[config.mk]
export PLATFORM = ihp-sg13g2
export DESIGN_NAME = color_label_writer
export DESIGN_NICKNAME = d
export VERILOG_FILES = /design/src/rtl/color_label_writer_pkg.sv /design/src/rtl/color_classifier.sv /design/src/rtl/color_label_writer.sv
export SDC_FILE = /design/constraint.sdc
export NUM_CORES = 1
export LEC_CHECK = 0
export BUFFER_PORTS_ARGS = -buffer_cell sg13g2_buf_1
export CAP_MARGIN = 20
export CORE_MARGIN = 25
export CORE_UTILIZATION = 40
export CTS_BUF_LIST = sg13g2_buf_4 sg13g2_buf_8
export CTS_CLUSTER_SIZE = 4
export DETAILED_ROUTE_END_ITERATION = 8
export PLACE_DENSITY_LB_ADDON = 0.25
export RECOVER_POWER = 50
export SYNTH_ARGS = -nofsm -noshare
export SYNTH_HDL_FRONTEND = slang
export SYNTH_SLANG_ARGS = --single-unit
[constraint.sdc]
create_clock -name video_clk -period 1.5 [get_ports video_clk]
set_input_delay 0 -clock video_clk [delete_from_list [all_inputs] [get_ports video_clk]]
set_output_delay 0 -clock video_clk [all_outputs]
set_load 0.01 [all_outputs]
[src/rtl/color_label_writer_pkg.sv]
// Shared definitions for the label frame buffer: geometry, address width and label codes.
// Also consumed by the playback stage's colour decode, so keep label encodings stable.
package color_label_writer_pkg;

  localparam int H_ACTIVE     = 640;
  localparam int V_ACTIVE     = 480;
  localparam int FRAME_PIXELS = H_ACTIVE * V_ACTIVE;
  localparam int ADDR_W       = 19;
  localparam int X_W          = 10;
  localparam int Y_W          = 9;

  typedef enum logic [2:0] {
    LBL_NONE    = 3'd0,
    LBL_RED     = 3'd1,
    LBL_GREEN   = 3'd2,
    LBL_BLUE    = 3'd3,
    LBL_MAGENTA = 3'd4,
    LBL_CYAN    = 3'd5,
    LBL_MARKER  = 3'd6,
    LBL_YELLOW  = 3'd7
  } label_e;

  typedef enum logic [1:0] {
    ST_IDLE,
    ST_ACTIVE,
    ST_DONE
  } wr_state_e;

  typedef struct packed {
    logic [3:0] r;
    logic [3:0] g;
    logic [3:0] b;
  } rgb444_t;

endpackage

[src/rtl/color_classifier.sv]
// Combinational RGB444 -> colour label; zero latency, no flow control.
// A channel between CH_MAX_OFF and CH_MIN is ambiguous and forces LBL_NONE.
module color_classifier
  import color_label_writer_pkg::*;
#(
  parameter logic [3:0] CH_MIN     = 4'd8,
  parameter logic [3:0] CH_MAX_OFF = 4'd5
) (
  input  rgb444_t rgb,
  output label_e  label
);

  logic [2:0] ch_on;
  logic [2:0] ch_off;

  always_comb begin
    ch_on  = {rgb.r >= CH_MIN, rgb.g >= CH_MIN, rgb.b >= CH_MIN};
    ch_off = {rgb.r <= CH_MAX_OFF, rgb.g <= CH_MAX_OFF, rgb.b <= CH_MAX_OFF};
    label  = LBL_NONE;
    if ((ch_on | ch_off) == 3'b111) begin
      case (ch_on)
        3'b100:  label = LBL_RED;
        3'b010:  label = LBL_GREEN;
        3'b001:  label = LBL_BLUE;
        3'b101:  label = LBL_MAGENTA;
        3'b011:  label = LBL_CYAN;
        3'b110:  label = LBL_YELLOW;
        default: label = LBL_NONE;
      endcase
    end
  end

endmodule

[src/rtl/color_label_writer.sv]
// Classifies the raster camera stream and writes one label per pixel to the label BRAM at y*H+x.
// Accepted pixel -> bram_we after exactly 3 cycles, one pixel per cycle; the BRAM never stalls.
module color_label_writer #(
  parameter int         H_ACTIVE   = color_label_writer_pkg::H_ACTIVE,
  parameter int         V_ACTIVE   = color_label_writer_pkg::V_ACTIVE,
  parameter logic [3:0] CH_MIN     = 4'd8,
  parameter logic [3:0] CH_MAX_OFF = 4'd5
) (
  input  logic                                     video_clk,
  input  logic                                     reset_n,
  input  logic                                     enable,
  input  logic                                     frame_start,
  input  logic                                     pixel_valid,
  input  logic [11:0]                              pixel_rgb,
  input  logic [color_label_writer_pkg::X_W-1:0]   marker_x,
  input  logic [color_label_writer_pkg::Y_W-1:0]   marker_y,
  output logic                                     bram_we,
  output logic [color_label_writer_pkg::ADDR_W-1:0] bram_addr,
  output logic [2:0]                               bram_din,
  output logic                                     frame_written,
  output logic                                     short_frame,
  output logic                                     overrun
);
  import color_label_writer_pkg::*;

  localparam logic [X_W-1:0]    X_LAST    = X_W'(H_ACTIVE - 1);
  localparam logic [Y_W-1:0]    Y_LAST    = Y_W'(V_ACTIVE - 1);
  localparam logic [X_W-1:0]    X_LIMIT   = X_W'(H_ACTIVE);
  localparam logic [ADDR_W-1:0] ADDR_LAST = ADDR_W'(H_ACTIVE * V_ACTIVE - 1);

  wr_state_e         state_q, state_d;
  logic [X_W-1:0]    x_q, cur_x;
  logic [Y_W-1:0]    y_q, cur_y;
  logic [ADDR_W-1:0] addr_q, cur_addr;
  logic              accept;
  logic              last_px;

  // A frame_start pixel is (0,0) of the new frame, so coordinates restart in the same cycle.
  always_comb begin
    cur_x    = frame_start ? '0 : x_q;
    cur_y    = frame_start ? '0 : y_q;
    cur_addr = frame_start ? '0 : addr_q;
    accept   = pixel_valid && (frame_start ? enable : (state_q == ST_ACTIVE));
    last_px  = (cur_x == X_LAST) && (cur_y == Y_LAST);
    state_d  = state_q;
    if (frame_start) begin
      state_d = enable ? ST_ACTIVE : ST_IDLE;
    end
    if (accept && last_px) begin
      state_d = ST_DONE;
    end
  end

  always_ff @(posedge video_clk) begin
    if (!reset_n) begin
      state_q <= ST_IDLE;
    end else begin
      state_q <= state_d;
    end
  end

  always_ff @(posedge video_clk) begin
    if (!reset_n) begin
      x_q    <= '0;
      y_q    <= '0;
      addr_q <= '0;
    end else if (accept) begin
      if (cur_x == X_LAST) begin
        x_q <= '0;
        y_q <= last_px ? '0 : cur_y + Y_W'(1);
      end else begin
        x_q <= cur_x + X_W'(1);
        y_q <= cur_y;
      end
      addr_q <= last_px ? '0 : cur_addr + ADDR_W'(1);
    end else if (frame_start) begin
      x_q    <= '0;
      y_q    <= '0;
      addr_q <= '0;
    end
  end

  always_ff @(posedge video_clk) begin
    if (!reset_n) begin
      short_frame <= 1'b0;
      overrun     <= 1'b0;
    end else begin
      short_frame <= frame_start && (state_q == ST_ACTIVE);
      if (pixel_valid && !frame_start && (state_q == ST_DONE)) begin
        overrun <= 1'b1;
      end
    end
  end

  logic              s1_vld;
  rgb444_t           s1_rgb;
  logic [X_W-1:0]    s1_x;
  logic [Y_W-1:0]    s1_y;
  logic [ADDR_W-1:0] s1_addr;
  label_e            s1_label;
  logic              s2_vld;
  label_e            s2_label;
  logic              s2_marker;
  logic [ADDR_W-1:0] s2_addr;

  always_ff @(posedge video_clk) begin
    if (!reset_n) begin
      s1_vld  <= 1'b0;
      s1_rgb  <= '0;
      s1_x    <= '0;
      s1_y    <= '0;
      s1_addr <= '0;
    end else begin
      s1_vld  <= accept;
      s1_rgb  <= rgb444_t'(pixel_rgb);
      s1_x    <= cur_x;
      s1_y    <= cur_y;
      s1_addr <= cur_addr;
    end
  end

  color_classifier #(
    .CH_MIN     (CH_MIN),
    .CH_MAX_OFF (CH_MAX_OFF)
  ) u_classifier (
    .rgb   (s1_rgb),
    .label (s1_label)
  );

  always_ff @(posedge video_clk) begin
    if (!reset_n) begin
      s2_vld    <= 1'b0;
      s2_label  <= LBL_NONE;
      s2_marker <= 1'b0;
      s2_addr   <= '0;
    end else begin
      s2_vld    <= s1_vld;
      s2_label  <= s1_label;
      s2_marker <= (marker_x < X_LIMIT) && ((s1_x == marker_x) || (s1_y == marker_y));
      s2_addr   <= s1_addr;
    end
  end

  // Address and data only move with a write so the BRAM port stays quiet between pixels.
  always_ff @(posedge video_clk) begin
    if (!reset_n) begin
      bram_we       <= 1'b0;
      bram_addr     <= '0;
      bram_din      <= '0;
      frame_written <= 1'b0;
    end else begin
      bram_we       <= s2_vld;
      frame_written <= s2_vld && (s2_addr == ADDR_LAST);
      if (s2_vld) begin
        bram_addr <= s2_addr;
        bram_din  <= s2_marker ? LBL_MARKER : s2_label;
      end
    end
  end

endmodule

==> results.json <==
{
  "status": "complete, but fails checks",
  "violations": "fanout limit",
  "die_height_um": 213,
  "detail_route.wl_per_cell_um": 19.9,
  "synth_comb_area_leader": "simple AND/OR/NAND/NOR gates",
  "worst_setup_path_start_kind": "register",
  "drv_slew": 0,
  "die_x_um": 213,
  "rows": 42,
  "synthSimpleGateAreaFrac_pct": 21.9,
  "cts_inserted_buffers": 49,
  "rr_startpoint": "state_q[0]",
  "first_global_vias": 4575,
  "io_buffer_count": 58,
  "ir_worst_vdd_uv": 6190,
  "min_period_over_period_pct": 93.0,
  "multiInputGateArea_um2": 3530,
  "rsz0062_at_grt": "no",
  "clkTransAtPathRegs_ns": 0.03,
  "synthCells": 550,
  "cts.htree.levels": 5,
  "path_common_cell": "o21ai_1",
  "drtIter0Drc": 155,
  "final.setup.tns_ns": 0,
  "fin_nets": 860,
  "crit_type": "register to register",
  "p_per_area_nw_per_um2": 648,
  "worstPathMaxFanout": 7,
  "required_ns": 1.68,
  "drc_errors": 0,
  "worst_path_max_delay_cell": "nand3b_1",
  "max-slew-margin-rel_pct": 87.4,
  "path_cells": "nand3b_1 > nor4_2 > buf_1 > nand3_1 > o21ai_1 > o21ai_1",
  "tap_cells": 0,
  "finalPower_mw": 8.78,
  "totalWireLength_mm": 16.5,
  "hpwlAfterDp_mm": 12.5,
  "hp-class": "primary input to register",
  "cap_viol_max_count": 0,
  "fmax_mhz": 717,
  "synth_cell_types": 29,
  "fanout_violations": 1,
  "yosys.area.top_type_share_pct": 63.8,
  "leakage_nw": 834,
  "cts_resized": 0,
  "vias": 4244,
  "setup_violations": 0,
  "gr-total-overflow": 0,
  "synthXorXnorAreaFrac_pct": 6.71,
  "grt_pass1_wl_mm": 27.2,
  "syn_area_per_cell_um2": 19.3,
  "worst_pin_slew_ns": 0.317,
  "place_inst": 758,
  "initial_core_util_pct": 41.2,
  "finClkSkew_ns": 0.00729,
  "synth_area_leaders": "dfrbpq_1 64%, and2_1 6.1%, xor2_1 4.8%",
  "synth.mux.area_fraction_pct": 0.342,
  "cts-root-buf": "buf_8",
  "regArea_um2": 6760,
  "syn2layout_area_growth_pct": 27.7,
  "hold_slack_ns": 0.0355,
  "ant_nets": 0,
  "cp.arrival_ns": 1.57,
  "drive_gt1_share_pct": 6.73,
  "place_congestion": 0.516,
  "clock_latency_ns": 0.30,
  "finalCriticalPeriod_ns": 1.40,
  "ys_warn_count": 1,
  "synth_area_leader_cell": "dfrbpq_1",
  "numClockSinks": 138,
  "final-hold-violation-count": 0,
  "clockBufferDepth": 3,
  "grt_start_max_net_pins": 17,
  "startpoint": "state_q[0]",
  "critical-path-max-stage-delay_ns": 0.24,
  "cts_tree": "built",
  "grt_use_total_pct": 5.12,
  "synth-compound-area-share_pct": 4.35,
  "synth-seq-cells": 138,
  "dr.pass1.iters": 4,
  "antenna_found_initial": 0,
  "fillers": 1425,
  "yosysSeqAreaShare_pct": 63.8,
  "ios": 62,
  "core_area_um2": 25800,
  "syn_area_um2": 10600,
  "instances_no_fill": 832,
  "vias_per_cell": 5.10,
  "hold_path.startpoint": "frame_start",
  "critical_path.endpoint_type": "register",
  "n_antenna_cell": 0,
  "die-area_um2": 45300,
  "synth_ff_type": "dfrbpq_1"
}
-- through the flow --
stage | util (%) | instance area [µm²] | setup WS [ns]
2_1_floorplan | - | 11600 | 0.248
3_3_place_gp | 47.0 | 12100 | 0.197
3_5_place_dp | 47.0 | 12100 | 0.146
4_1_cts | 52.5 | 13500 | 0.138
5_1_grt | 52.6 | 13500 | 0.0203
6_report | 52.6 | 13500 | 0.105
-- routing by layer --
| metal | track usage (%) | routed length (µm) | share of wire (%) | vias up |
|---|---|---|---|---|
| Metal1 | - | - | - | 2336 |
| Metal2 | 12.9 | 9060 | 55 | 1835 |
| Metal3 | 8.07 | 7100 | 43 | 73 |
| Metal4 | 0.0388 | 382 | 2.3 | 0 |
| Metal5 | 0 | 0 | 0 | - |
-- report_power, final --
part | total, mW | internal, mW | switching, mW
logic | 0.194 | 0.0723 | 0.122
registers | 5.03 | 5.02 | 0.0100
clock network | 3.56 | 2.40 | 1.16
total | 8.78 | 7.49 | 1.29
-- synth_stat cells (2+ instances only) --
master	count
dfrbpq_1	138
and2_1	71
nand2_1	66
nor2_1	51
xor2_1	35
a21oi_1	33
buf_1	28
nand4_1	21
o21ai_1	15
nand3_1	14
xnor2_1	14
inv_1	12
nand2b_1	11
nor3_1	9
nor4_1	7
nor2b_1	6
and3_1	2
mux2_1	2
nand3b_1	2
nor4_2	2
or2_1	2
or3_1	2
-- timing repair --
action                                 4_1_cts  5_1_grt
endpoints found under the hold margin       13        0
setup endpoints to repair                    0        8
setup buffers                                0        2
hold buffers                                13        0
-- final timing paths --
check	to	slack, ns	cells past startpoint
worst min-delay path	addr_q[0]	0.04	3
worst min register to register	s2_addr[16]	0.26	1
worst max-delay path	y_q[7]	0.10	6
worst max register to register	y_q[7]	0.10	6
-- cell families after synthesis --
| logic type | after synthesis |
|---|---|
| buf+inv | 42 |
| compound gates | 50 |
| xor+xnor | 49 |
| flops | 138 |
| simple gates | 268 |
| mux | 2 |
| other cells | 1 |
-- sequential cells by signal, indices dropped and copies added, names as in the netlist, 9 cells and up --
register	cells
s1_y	9
s1_rgb	9
addr_q	19
y_q	9
s1_addr	19
bram_addr	19
s2_addr	19
x_q	10
s1_x	10
-- critical path: cells and delay by family (launching register included) --
kind,cells,cell delay (ns)
AO/OA/AOI/OAI,2,0.21
buffers and inverters,1,0.21
flip-flops,1,0.20
AND/OR/NAND/NOR,3,0.64
-- cell type report --
cell class,instances,area share (%)
Timing Repair Buffer,116,7.18
Tie cell,138,7.40
Multi-Input combinational cell,369,26.1
Inverter,12,0.482
Clock buffer,49,8.53
Sequential cell,138,49.9
Clock inverter,10,0.402
-- cell usage in the layout, fill, tap and decap left out, drive strengths merged --
master	synthesis	final
a21oi	33	33
a221oi	1	1
a22oi	1	1
and2	71	71
and3	2	2
and4	1	1
buf	30	152
dfrbpq	138	138
dlygate4sd3	0	13
inv	12	22
mux2	2	2
nand2	67	67
nand2b	11	11
nand3	14	14
nand3b	2	2
nand4	21	21
nor2	51	51
nor2b	6	6
nor3	9	9
nor4	9	9
o21ai	15	15
or2	2	2
or3	2	2
tiehi	1	138
xnor2	14	14
xor2	35	35
(Power assumes the default switching activity.)
